File: src/rtl/alu_sequencer.sv
// alu_sequencer: valid/ready front end that runs one ALU operation, or a
// chained MLO/MHI pair for a 16-bit product, and returns the sampled result.
module alu_sequencer #(
  parameter int unsigned EXEC_CYCLES = 1
) (
  input  logic        clk,
  input  logic        reset,
  // command channel
  input  logic        cmd_valid,
  output logic        cmd_ready,
  input  logic [3:0]  cmd_mode,
  input  logic [7:0]  cmd_a,
  input  logic [7:0]  cmd_b,
  input  logic        cmd_wide,
  // response channel
  output logic        rsp_valid,
  input  logic        rsp_ready,
  output logic [15:0] rsp_data,
  output logic        rsp_carry,
  output logic        rsp_zero,
  // ALU side
  output logic [7:0]  alu_a,
  output logic [7:0]  alu_b,
  output logic [3:0]  alu_mode,
  output logic        alu_ee,
  output logic        alu_eo,
  input  logic [7:0]  alu_out,
  input  logic        alu_carry,
  input  logic        alu_zero
);

  localparam int unsigned DATA_W = 8;
  localparam int unsigned MODE_W = 4;
  localparam int unsigned CNT_W  = 4;
  localparam int unsigned RSP_W  = 2 * DATA_W;

  localparam logic [MODE_W-1:0] MODE_MLO = 4'b1101;
  localparam logic [MODE_W-1:0] MODE_MHI = 4'b1110;
  localparam logic [CNT_W-1:0]  CNT_LOAD = CNT_W'(EXEC_CYCLES - 1);

  typedef enum logic [1:0] {
    IDLE    = 2'd0,
    EXEC_LO = 2'd1,
    EXEC_HI = 2'd2,
    RESP    = 2'd3
  } state_e;

  state_e              state_q, state_d;
  logic [CNT_W-1:0]    cnt_q, cnt_d;
  logic [DATA_W-1:0]   a_q, a_d;
  logic [DATA_W-1:0]   b_q, b_d;
  logic [MODE_W-1:0]   mode_q, mode_d;
  logic                wide_q, wide_d;
  logic [DATA_W-1:0]   lo_q, lo_d;
  logic                ee_q, ee_d;
  logic                rsp_valid_q, rsp_valid_d;
  logic [RSP_W-1:0]    rsp_data_q, rsp_data_d;
  logic                rsp_carry_q, rsp_carry_d;
  logic                rsp_zero_q, rsp_zero_d;

  // The ALU zero flag only covers 8 bits; the 16-bit zero is recomputed here.
  logic unused_alu_zero;
  assign unused_alu_zero = alu_zero;

  // State and datapath registers; async reset aborts any op in flight.
  always_ff @(posedge clk or negedge reset) begin
    if (!reset) begin
      state_q     <= IDLE;
      cnt_q       <= '0;
      a_q         <= '0;
      b_q         <= '0;
      mode_q      <= '0;
      wide_q      <= 1'b0;
      lo_q        <= '0;
      ee_q        <= 1'b0;
      rsp_valid_q <= 1'b0;
      rsp_data_q  <= '0;
      rsp_carry_q <= 1'b0;
      rsp_zero_q  <= 1'b0;
    end else begin
      state_q     <= state_d;
      cnt_q       <= cnt_d;
      a_q         <= a_d;
      b_q         <= b_d;
      mode_q      <= mode_d;
      wide_q      <= wide_d;
      lo_q        <= lo_d;
      ee_q        <= ee_d;
      rsp_valid_q <= rsp_valid_d;
      rsp_data_q  <= rsp_data_d;
      rsp_carry_q <= rsp_carry_d;
      rsp_zero_q  <= rsp_zero_d;
    end
  end

  // Next-state, phase counting and result capture.
  always_comb begin
    state_d     = state_q;
    cnt_d       = cnt_q;
    a_d         = a_q;
    b_d         = b_q;
    mode_d      = mode_q;
    wide_d      = wide_q;
    lo_d        = lo_q;
    rsp_data_d  = rsp_data_q;
    rsp_carry_d = rsp_carry_q;
    rsp_zero_d  = rsp_zero_q;

    case (state_q)
      IDLE: begin
        if (cmd_valid) begin
          a_d     = cmd_a;
          b_d     = cmd_b;
          wide_d  = cmd_wide;
          mode_d  = cmd_wide ? MODE_MLO : cmd_mode;
          cnt_d   = CNT_LOAD;
          state_d = EXEC_LO;
        end
      end

      EXEC_LO: begin
        if (cnt_q == '0) begin
          lo_d        = alu_out;
          rsp_carry_d = alu_carry;
          if (wide_q) begin
            // Operands stay put; only the mode flips to the high product byte.
            mode_d  = MODE_MHI;
            cnt_d   = CNT_LOAD;
            state_d = EXEC_HI;
          end else begin
            rsp_data_d = {DATA_W'(0), alu_out};
            rsp_zero_d = ~|alu_out;
            state_d    = RESP;
          end
        end else begin
          cnt_d = cnt_q - CNT_W'(1);
        end
      end

      EXEC_HI: begin
        if (cnt_q == '0) begin
          rsp_data_d  = {alu_out, lo_q};
          rsp_carry_d = alu_carry;
          rsp_zero_d  = ~|{alu_out, lo_q};
          state_d     = RESP;
        end else begin
          cnt_d = cnt_q - CNT_W'(1);
        end
      end

      RESP: begin
        if (rsp_ready) begin
          state_d = IDLE;
        end
      end

      default: begin
        state_d = IDLE;
      end
    endcase
  end

  // Enables and response valid track the state being entered so they are registered.
  always_comb begin
    ee_d        = 1'b0;
    rsp_valid_d = 1'b0;
    if ((state_d == EXEC_LO) || (state_d == EXEC_HI)) begin
      ee_d = 1'b1;
    end
    if (state_d == RESP) begin
      rsp_valid_d = 1'b1;
    end
  end

  assign cmd_ready = (state_q == IDLE);
  assign rsp_valid = rsp_valid_q;
  assign rsp_data  = rsp_data_q;
  assign rsp_carry = rsp_carry_q;
  assign rsp_zero  = rsp_zero_q;
  assign alu_a     = a_q;
  assign alu_b     = b_q;
  assign alu_mode  = mode_q;
  assign alu_ee    = ee_q;
  assign alu_eo    = ee_q;

endmodule

File: config.mk
export PLATFORM = asap7
export DESIGN_NAME = alu_sequencer
export DESIGN_NICKNAME = d
export VERILOG_FILES = /design/src/rtl/alu_sequencer.sv
export SDC_FILE = /design/constraint.sdc
export NUM_CORES = 1
export LEC_CHECK = 0
export BUFFER_PORTS_ARGS = -buffer_cell BUFx2_ASAP7_75t_R
export CAP_MARGIN = 20
export CORE_ASPECT_RATIO = 1.5
export CORE_MARGIN = 1.5
export CORE_UTILIZATION = 32
export CORNER = BC
export DETAILED_ROUTE_END_ITERATION = 10
export GPL_TIMING_DRIVEN = 0
export SLEW_MARGIN = 10
export SYNTH_ARGS = -nofsm -noshare
export SYNTH_HDL_FRONTEND = slang
export SYNTH_SLANG_ARGS = --single-unit
File: constraint.sdc
# times in ps, capacitances in fF
create_clock -name clk -period 560 [get_ports clk]
set_input_delay 84 -clock clk [delete_from_list [all_inputs] [get_ports clk]]
set_output_delay 84 -clock clk [all_outputs]
set_load 1 [all_outputs]
# Word-level counts from Yosys, hierarchy flattened
# Index checks and enable logic that the tools add are counted.
word_totals:
  output_inout_bits: 42
  register_bits: 55
  inputBits: 35
op_classes:
  n_eq_ne: 13
  n_addsub: 1
  n_reduce_logical: 17
  mux: 26
ops:
  columns: ["cell", "count"]
  rows:
  - ["$mux W16", 3]
  - ["$mux W4", 8]
  - ["$pmux W16 S2", 1]
  - ["$reduce_or A16 Y1", 1]
  - ["$ne A2 B2 Y1 const B", 6]
  - ["$pmux W4 S3", 1]
  - ["$reduce_and A4 Y1", 3]
  - ["$eq A2 B2 Y1 const B", 4]
  - ["$mux W2", 4]
  - ["$pmux W2 S4", 1]
  - ["$pmux W4 S2", 1]
  - ["$reduce_or A8 Y1", 1]
  - ["$mux W1", 6]
  - ["$reduce_and A2 Y1", 3]
  - ["$eq A2 B1 Y1 const B", 2]
  - ["$logic_not A4 Y1", 1]
  - ["$reduce_bool A2 Y1", 2]
  - ["$sub A4 B1 Y4 const B", 1]
  - ["$ne A3 B3 Y1 const B", 1]
  - ["$reduce_bool A3 Y1", 1]
  - ["$logic_not A1 Y1", 2]
  - ["$logic_not A2 Y1", 1]
  - ["$pmux W1 S2", 1]
  - ["$reduce_or A2 Y1", 1]
  - ["$logic_or A1 B1 Y1", 1]

# Logic depth before layout (Yosys ltp)
# Gate-level depths: netlist (run 1).
logic_depth:
  ltp_word: 6
  ltp_mapped: 7
  depth_no_buf: 5

# Least setup slack after synthesis (run 1)
# OpenSTA, ideal clock, no wires.
synth_timing:
  path_type: "input to register"
  start: "input port alu_out[4]"
  end: "register rsp_zero_q, in the netlist rsp_zero"
  path_slack_ps: 369.7
  t_arrival_ps: 175.6
  cell_stages: 5
  t_required_ps: 545.2
  path_cell_list: "OR4x1 > OR5x1 > INVx1 > OA211x2 > AO21x1"
synth_between:
  elab_chain_cells: 5
synth_lines:
  columns: ["element", "line", "source"]
  rows:
  - ["from (decl)", "27", "input logic [7:0] alu_out,"]
  - ["$reduce_or A8 Y1", "132", "rsp_zero_d = ~|alu_out;"]
  - ["$logic_not A1 Y1", "132", null]
  - ["$mux W1", "125", "if (wide_q) begin"]
  - ["$mux W1", "122", "if (cnt_q == '0) begin"]
  - ["$pmux W1 S2 (*)", "109", "case (state_q)"]
  - ["to (signal assigned)", "92", "rsp_zero_q <= rsp_zero_d;"]
  - ["to (decl)", "59", "logic rsp_zero_q, rsp_zero_d;"]
# Mark *: on every way between the ends. The rest lies on a longest branch, timed or not. The select of a mux whose other input is x is not followed.
# A chain may end at the register's enable or synchronous reset.

# Worst setup path in the final report (run 1)
layout_timing:
  start: "register state_q[0]"
  end: "output port cmd_ready"
layout_between:
  elab_chain_cells: 1
layout_lines:
  columns: ["element", "line", "source"]
  rows:
  - ["from (decl)", "48", "state_e state_q, state_d;"]
  - ["from (signal assigned)", "81", "state_q <= state_d;"]
  - ["$logic_not A2 Y1", "175", "assign cmd_ready = (state_q == IDLE);"]
  - ["to (decl)", "10", "output logic cmd_ready,"]
# No other way between the ends.

==> results by group, run 1 <==
Run status
  – Status: complete, no violations

Global route
  – Vias in the first global route: 2519
  – Global-route wire length before repair: 1240 µm
  – Grt total ovfl: 0
  – Overall Global Routing Usage: between 5 and 6%
  – Largest net degree at the start of global routing: between 50 and 60

STA
  – Slew Viols, Final: 0
  – RSZ-0062 raised after global routing: false
  – Final worst path period need: 228 ps
  – Fmax: approximately 4400 MHz
  – Final period util: about two fifths
  – Setup WS post-layout: about 330 ps
  – Slew @ Worst Pin: approximately 180 ps
  – Setup TNS: 0 ps
  – Worst rel slew slack: between 40% and 50%
  – Hold Vio Cnt, Final: 0
  – Layout Skew: 3.78 ps
  – Final setup fails: 0

Worst hold path
  – Hold crit path type: flop to flop
  – Worst Min Path Start: alu_mode[0]

Layout
  – Most frequent cells in the layout: BUFx2 (81), DFFASRHQNx1 (55), TIEHIx1 (55)
  – Fin cells: ~500
  – Commonest non-fill, non-tap cell in the layout: BUFx2
  – Ratio of cells with drive above 1 in the final layout: about 36%
  – Number of diodes: 0
  – Nets@finish: roughly 430
  – Fill count: around 640
  – Area grow syn2layout: 30.6%

Die
  – Core footprint: roughly 110 µm²
  – Std cell rows: 48
  – Die height: between 15 and 20 µm
  – # IOs: slightly below 80
  – Die ar.: just under 200 µm²
  – Die width: 11.8 µm
  – Starting Density: ~33%

Critical path
  – CP Data Arrival Time: about 140 ps
  – CP peak stage delay: ~62 ps
  – Crit start category: flop
  – Critical Path RT: roughly 480 ps
  – CP startpoint: state_q[0]
  – Crit path max fanout: 6
  – Critical R2R Launch: state_q[0]
  – Crit Path Category: flop to output pin
  – Cells along the critical path: AND2x4 -> BUFx2
  – Crit end category: output pin
  – Crit path max-delay cell type: DFFASRHQNx1

Place
  – Inst Count DP: about 480
  – Pre-CTS WS: roughly 340 ps
  – DP HPWL: 599 µm
  – GPL Wtd Cong: between 0.5 and 0.6
  – Port Buffers: 75

Power and ir drop
  – Static leakage: 21.7 nW
  – Peak supply drop: approximately 2.5 mV
  – Pwr Density: between 10000 and 15000 nW/µm²

Route
  – Drt pass-1 iters: 2
  – DR WL/cell: approximately 1.6 µm
  – ANT nets after route: 0
  – Detailed-route via count: between 2000 and 3000
  – Vias per Instance: 5.44
  – Routed WL: ~770 µm
  – Initial detailed-routing violation count: 29
  – DRC: 0

CTS
  – H-tree Lvls: 2
  – Clock sink count: 55
  – Worst skew pair latency: between 40 and 50 ps
  – Max clock buf depth: 2
  – Clk slew on worst S/H paths: roughly 24 ps
  – Clock Tree Root: BUFx4
  – CTS tree: built
  – Number of CTS-inserted buffers: 5
  – CTS Hold Bufs: 0
  – Post-CTS sizing: 0
  – Setup Buffers After CTS: 0

Synthesis
  – Largest cells by area after synthesis: DFFASRHQNx1 (56%), AO21x1 (6.8%), INVx1 (5.9%)
  – Post-synthesis cell count: between 200 and 300
  – Area leader, netlist: DFFASRHQNx1
  – Syn Area/Cell: 0.148 µm²
  – Synthesized cell area: 37.6 µm²
  – Synth top area share: ~56%
  – Syn. warnings: 1
  – #FFs+latches synth: 55
  – Distinct cells, synth: 26
  – Seq/Total Area, Yosys: a little under three fifths

Flow run
  – Max cap viols: 0
power by group:
group	internal [mW]	switching, mW	total [mW]
clock	0.0324	0.0486	0.0810
combinational	0.182	0.187	0.369
sequential	0.240	0.0396	0.279
total	0.453	0.275	0.729
area by class of cell:
class	count	area [µm²]	area share, %
plain buffers	12	1.08	2.20
clock buffers	6	0.685	1.40
clock inverters	2	0.190	0.386
inverters	51	2.23	4.55
multi-input cells	135	13.4	27.2
flip-flops and latches	55	20.8	42.5
well taps	96	2.80	5.71
tie cells	55	2.41	4.90
repair buffers	75	5.47	11.1
layer usage:
metal / GRT usage (%) / wire length [µm] / up-vias
M1: - / - / 1044
M2: 10.3 / 281 / 1440
M3: 10.2 / 377 / 129
M4: 1.98 / 62 / 37
M5: 2.06 / 44 / 0
M6: 0 / 0 / 0
M7: 0 / 0 / -
synth_stat cells:
cell	count
AND2x2	23
OR5x1	1
TIEHIx1	1
AND2x4	1
BUFx2	6
AND4x2	1
AND5x1	1
AND4x1	1
OR2x2	1
OA21x2	6
OR4x1	3
NAND2x1	12
DFFASRHQNx1	55
OR3x1	1
INVx1	51
OA22x2	1
AOI21x1	13
NAND2x2	1
AND3x1	5
OAI21x1	5
BUFx6f	2
AO21x1	29
AO32x1	11
BUFx3	4
OA211x2	10
NOR2x1	9
worst paths after layout:
path / cells past startpoint / slack, ps / to
setup / recovery: 2 / 332 / cmd_ready
hold / removal: 1 / 39 / alu_mode[0]
setup reg to reg: 5 / 357 / rsp_data[15]
hold reg to reg: 1 / 39 / alu_mode[0]
max in group asynchronous: 1 / 454 / state_q[0]
min in group asynchronous: 1 / 72 / rsp_data[0]
per-stage QoR:
stage / total power [mW] / util [%] / hold slack [ps] / cell area (µm²)
global route: 0.763 / 43.0 / 40.6 / 49.1
floorplan: 0.558 / - / 36.9 / 39.9
finish: 0.729 / 43.0 / 39.4 / 49.1
detailed placement: 0.657 / 42.2 / 38.1 / 48.2
global placement: 0.655 / 42.2 / 38.5 / 48.2
CTS: 0.738 / 43.0 / 39.2 / 49.1
cell families after synthesis:
logic type	after synthesis	synth area share, %
AOI/OAI and AO/OA	75	20.9
buffers and inverters	63	8.81
DFF	55	55.5
other	1	0.116
and+or+nand+nor	60	14.7
state kept, by name (all words and copies together), names as in the netlist:
register,flops
rsp_data,16
alu_a,8
alu_b,8
lo_q,8
alu_mode,4
cnt_q,4
state_q,2
alu_ee,1
rsp_carry,1
rsp_valid,1
rsp_zero,1
wide_q,1
critical path, delay by kind of cell (launching register included):
| family | cells | cell delay (ps) |
|---|---|---|
| flops | 1 | 62 |
| simple gates | 1 | 23 |
| buf+inv | 1 | 14 |
(Power assumes the default switching activity.)
==> run 2: changes to the inputs <==
clock period = 230 ps   (was 560 ps; I/O delays follow)
==> run 2 against run 1 <==
Sequential cell count did not move; via count fell by 1.2%; power rose by 140%; non-clock buffer count rose by 1; core utilization rose by 0.064 points; wire length did not move; critical path type is now flop to flop; critical endpoint is now rsp_data[15]; highest routed layer unchanged.
==> results by group, run 2 (synthesis results as in run 1) <==
Global route
  – Overall Global Routing Usage: under 10%
  – Largest net degree at the start of global routing: 56
  – Global-route wire length before repair: ~1200 µm
  – Grt total ovfl: 0
  – Vias in the first global route: around 2500

Run status
  – Status: complete, no violations

Power and ir drop
  – Pwr Density: roughly 36000 nW/µm²
  – Logic pwr share: 50.6%
  – P_sw: 0.670 mW
  – Static leakage: between 20 and 25 nW
  – Peak supply drop: between 6 and 7 mV
  – Sw frac: 37.8%
  – Clock power frac: 11.1%
  – Flop pwr share: between 30% and 40%
  – Cell Int Power: between 1 and 1.5 mW

Route
  – DRT M2 WL: about 280 µm
  – Drt pass-1 iters: 3
  – Top Metal Used: M5
  – WL M3: about 380 µm
  – M4 WL post-DR: between 60 and 70 µm
  – Vias per Instance: approximately 5.4
  – Detailed-route via count: approximately 2600
  – Routed WL: approximately 770 µm
  – DR WL/cell: 1.57 µm
  – ANT nets after route: 0
  – Initial detailed-routing violation count: 30
  – DRC: 0

Critical path
  – Cells along the critical path: INVx1 -> AND3x1 -> OAI21x1 -> BUFx3 -> AO32x1
  – Crit path max-delay cell type: DFFASRHQNx1
  – Critical Path RT: ~260 ps
  – Crit Path Category: flop to flop
  – Crit path max fanout: 10
  – Worst Path Buf+Inv: 2
  – Crit end category: flop
  – Crit start category: flop
  – Worst path top cell family by delay: flip-flops
  – CP peak stage delay: approximately 62 ps
  – CP Data Arrival Time: between 200 and 250 ps

Die
  – Die width: approximately 12 µm
  – Starting Density: 32.9%
  – Std cell rows: between 40 and 50
  – Core footprint: 114 µm²
  – # IOs: 77
  – Die ar.: roughly 190 µm²
  – Die height: about 16 µm

Worst hold path
  – Hold crit path type: input port to flop

CTS
  – H-tree Lvls: 2
  – Max clock buf depth: 2
  – CTS Hold Bufs: 1
  – Clock sink count: 55
  – Post-CTS sizing: 0
  – Clock Tree Root: BUFx4
  – CTS tree: built
  – Clk slew on worst S/H paths: around 22 ps
  – Number of CTS-inserted buffers: 5
  – Worst skew pair latency: 45 ps
  – Setup Buffers After CTS: 0

Layout
  – Commonest non-fill, non-tap cell in the layout: BUFx2
  – Fill count: around 640
  – Ratio of cells with drive above 1 in the final layout: a little over a third
  – Number of diodes: 0
  – Max FFs per register: 16
  – Fin util: 43.1%
  – Area grow syn2layout: 30.8%
  – Nets@finish: roughly 430
  – Most frequent cells in the layout: BUFx2 (82), DFFASRHQNx1 (55), TIEHIx1 (55)

STA
  – Slew @ Worst Pin: roughly 180 ps
  – Layout Skew: between 3 and 4 ps
  – Fmax: roughly 4900 MHz
  – Hold Vio Cnt, Final: 0
  – Slew Viols, Final: 0
  – Setup TNS: 0 ps
  – RSZ-0062 raised after global routing: false
  – Worst rel slew slack: between 40% and 50%
  – Final period util: between 80% and 90%
  – Final setup fails: 0
  – Final worst path period need: between 200 and 250 ps

Place
  – DP HPWL: around 600 µm
  – Port Buffers: 75
  – GPL Wtd Cong: 0.549

Flow run
  – Max cap viols: 0
-- run 2: changes by cell type in the layout (fill, tap and decap cells not counted), sizes merged --
cell  before  now
BUF       93   94
-- run 2: final timing paths --
| kind | from | endpoint | slack, ps | cells past startpoint |
|---|---|---|---|---|
| worst max-delay path | state_q[0] | rsp_data[15] | 28 | 5 |
| worst min-delay path | alu_carry | rsp_carry | 2 | 2 |
| worst max register to register | state_q[0] | rsp_data[15] | 28 | 5 |
| worst min register to register | alu_mode[0] | alu_mode[0] | 39 | 1 |
| max in group asynchronous | reset | alu_b[0] | 174 | 1 |
| min in group asynchronous | reset | rsp_data[0] | 24 | 1 |
-- run 2: layer usage --
| layer | track usage, % | up-vias |
|---|---|---|
| M7 | 0 | - |
| M6 | 0 | 0 |
| M5 | 2.06 | 0 |
| M4 | 1.98 | 37 |
| M3 | 10.2 | 130 |
| M2 | 10.4 | 1406 |
| M1 | - | 1046 |
-- run 2: worst register-to-register path, delay by kind of cell, from the launching register on --
family	cells	stage delay, ps
simple gates	1	22
buf+inv	2	60
compound gates	2	48
flops	1	62
-- run 2: area by class of cell --
| type | count | area (µm²) | share of cell area, % |
|---|---|---|---|
| Multi-Input combinational cell | 135 | 13.4 | 27.2 |
| Timing Repair Buffer | 76 | 5.54 | 11.3 |
| Clock buffer | 6 | 0.685 | 1.39 |
| Sequential cell | 55 | 20.8 | 42.4 |
| Tie cell | 55 | 2.41 | 4.90 |
| Inverter | 51 | 2.23 | 4.54 |
| Buffer | 12 | 1.08 | 2.20 |
| Tap cell | 96 | 2.80 | 5.70 |
| Clock inverter | 2 | 0.190 | 0.386 |
-- run 2: per-stage QoR --
stage | power [mW] | area (µm²) | hold WS (ps) | instances | worst slack (ps)
2_1_floorplan | 1.36 | 39.9 | 17.6 | 308 | 43.8
3_3_place_gp | 1.59 | 48.2 | 38.5 | 479 | 31.9
3_5_place_dp | 1.60 | 48.2 | 38.1 | 479 | 30.2
4_1_cts | 1.80 | 49.1 | 1.07 | 488 | 27.6
5_1_grt | 1.86 | 49.1 | 0.515 | 488 | 17.8
6_report | 1.77 | 49.1 | 2.50 | 488 | 27.8
-- run 2: power groups by stage --
stage | sequential (mW) | combinational (mW) | clock [mW]
after floorplan | 0.681 | 0.677 | 0
after global placement | 0.693 | 0.901 | 0
after detailed placement | 0.693 | 0.907 | 0
after CTS | 0.681 | 0.911 | 0.205
after global routing | 0.691 | 0.955 | 0.212
final | 0.680 | 0.898 | 0.197
==> run 3: changes to the inputs <==
PLACE_DENSITY_LB_ADDON = 0.05   (was unset)
==> run 3 against run 2 <==
Worst hold slack improved by 1.6 ps; cell area rose by 0.83%; final cell count rose by 0.20%.
==> results by group, run 3 (synthesis results as in run 1) <==
Run status
  – Status: complete, no violations

STA
  – Setup WS post-layout: roughly 25 ps
  – Layout Skew: 4.03 ps
  – Fmax: just under 5000 MHz
  – Final period util: 89.1%
  – Hold Vio Cnt, Final: 0
  – Slew @ Worst Pin: roughly 180 ps
  – Final worst path period need: just over 200 ps
  – Final setup fails: 0
  – Slew Viols, Final: 0
  – Worst rel slew slack: 43.0%
  – Setup TNS: 0 ps
  – RSZ-0062 raised after global routing: false

Route
  – ANT nets after route: 0
  – Routed WL: 837 µm
  – Drt pass-1 iters: 3
  – Detailed-route via count: 2693
  – DRC: 0
  – Initial detailed-routing violation count: 47
  – DR WL/cell: about 1.7 µm
  – Vias per Instance: about 5.5

Die
  – Std cell rows: 48
  – Die height: 16.3 µm
  – Die ar.: slightly below 200 µm²
  – # IOs: 77
  – Die width: around 12 µm
  – Starting Density: between 30% and 40%
  – Core footprint: 114 µm²

CTS
  – Setup Buffers After CTS: 0
  – H-tree Lvls: 2
  – Max clock buf depth: 2
  – Clock Tree Root: BUFx4
  – Number of CTS-inserted buffers: 5
  – Clk slew on worst S/H paths: between 20 and 25 ps
  – Post-CTS sizing: 0
  – CTS tree: built
  – Clock sink count: between 50 and 60
  – Worst skew pair latency: between 40 and 50 ps

Layout
  – Max FFs per register: 16
  – Most frequent cells in the layout: BUFx2 (83), DFFASRHQNx1 (55), TIEHIx1 (55)
  – Area grow syn2layout: 31.9%
  – Commonest non-fill, non-tap cell in the layout: BUFx2
  – Fin util: between 40% and 50%
  – Number of diodes: 0
  – Nets@finish: 427
  – Ratio of cells with drive above 1 in the final layout: between 30% and 40%

Place
  – Pre-CTS WS: just under 30 ps
  – Port Buffers: 75
  – GPL Wtd Cong: approximately 0.55
  – DP HPWL: approximately 630 µm

Global route
  – Largest net degree at the start of global routing: 56
  – Vias in the first global route: between 2000 and 3000
  – Global-route wire length before repair: roughly 1300 µm
  – Grt total ovfl: 0
  – Overall Global Routing Usage: ~5.4%

Critical path
  – Critical Path RT: 262 ps
  – Crit path max-delay cell type: DFFASRHQNx1
  – CP Data Arrival Time: around 240 ps
  – Worst Path Buf+Inv: 2
  – Crit path max fanout: 10
  – Worst path top cell family by delay: flip-flops
  – Cells along the critical path: INVx1 -> AND3x1 -> OAI21x1 -> BUFx3 -> AO32x1
  – Crit end category: flop
  – Crit Path Category: flop to flop
  – Crit start category: flop
  – CP peak stage delay: ~62 ps

Worst hold path
  – Hold crit path type: input port to flop

Power and ir drop
  – Pwr Density: roughly 37000 nW/µm²
  – Peak supply drop: between 6 and 7 mV
  – Total power: about 1.8 mW
  – Static leakage: about 22 nW

Flow run
  – Max cap viols: 0
-- run 3: cell count changes in the layout (fill, tap and decap cells not counted) --
| cell | previous run | this run |
|---|---|---|
| BUFx8 | 1 | 0 |
| BUFx2 | 82 | 83 |
| BUFx12 | 0 | 3 |
| INVx5 | 1 | 0 |
| INVx4 | 1 | 0 |
-- run 3: stage by stage --
step	cells	hold WS [ps]	instance area [µm²]
after floorplan	308	17.6	39.9
after global placement	479	38.3	48.2
after detailed placement	479	38.7	48.2
after CTS	488	0.517	49.5
after global routing	489	2.90	49.5
final	489	4.10	49.5
-- run 3: power by group --
| group | total, mW | internal (mW) | switching [mW] |
|---|---|---|---|
| Sequential | 0.682 | 0.583 | 0.0986 |
| Clock | 0.257 | 0.140 | 0.117 |
| Combinational | 0.902 | 0.443 | 0.460 |
-- run 3: timing repair --
item / CTS / global route
endpoints found under the setup margin: 0 / 0
hold buffers: 1 / 1
endpoints found under the hold margin: 1 / 1
-- run 3: cell type report --
class                   count  area [µm²]
plain buffers              12        1.08
clock buffers               8        1.21
fillers                   628        64.5
inverters                  51        2.23
multi-input cells         135        13.4
flip-flops and latches     55        20.8
well taps                  96        2.80
tie cells                  55        2.41
repair buffers             77        5.61
-- run 3: worst paths after layout --
kind                             start      endpoint  slack, ps  cells after the start
max                         state_q[0]  rsp_data[15]         25                      5
min                           cmd_wide   alu_mode[0]          4                      3
max reg2reg                 state_q[0]  rsp_data[15]         25                      5
min reg2reg                rsp_data[5]   rsp_data[5]         39                      1
max in group asynchronous        reset   alu_mode[3]        173                      1
min in group asynchronous        reset  rsp_data[11]         24                      1
-- run 3: worst register-to-register path, delay by kind of cell, from the launching register on --
kind | cells | stage delay [ps]
buffers and inverters | 2 | 60
DFF | 1 | 62
AOI/OAI and AO/OA | 2 | 48
and+or+nand+nor | 1 | 22
-- run 3: routing by layer --
layer  share of wire, %  wire length [µm]  up-vias  track usage [%]
M6                    0                 0        0                0
M3                   49               413      124             11.2
M7                    0                 0        -                0
M4                  8.6                72       33             2.61
M2                   37               312     1488             10.5
M1                    -                 -     1048                -
M5                  4.7                39        0             2.04
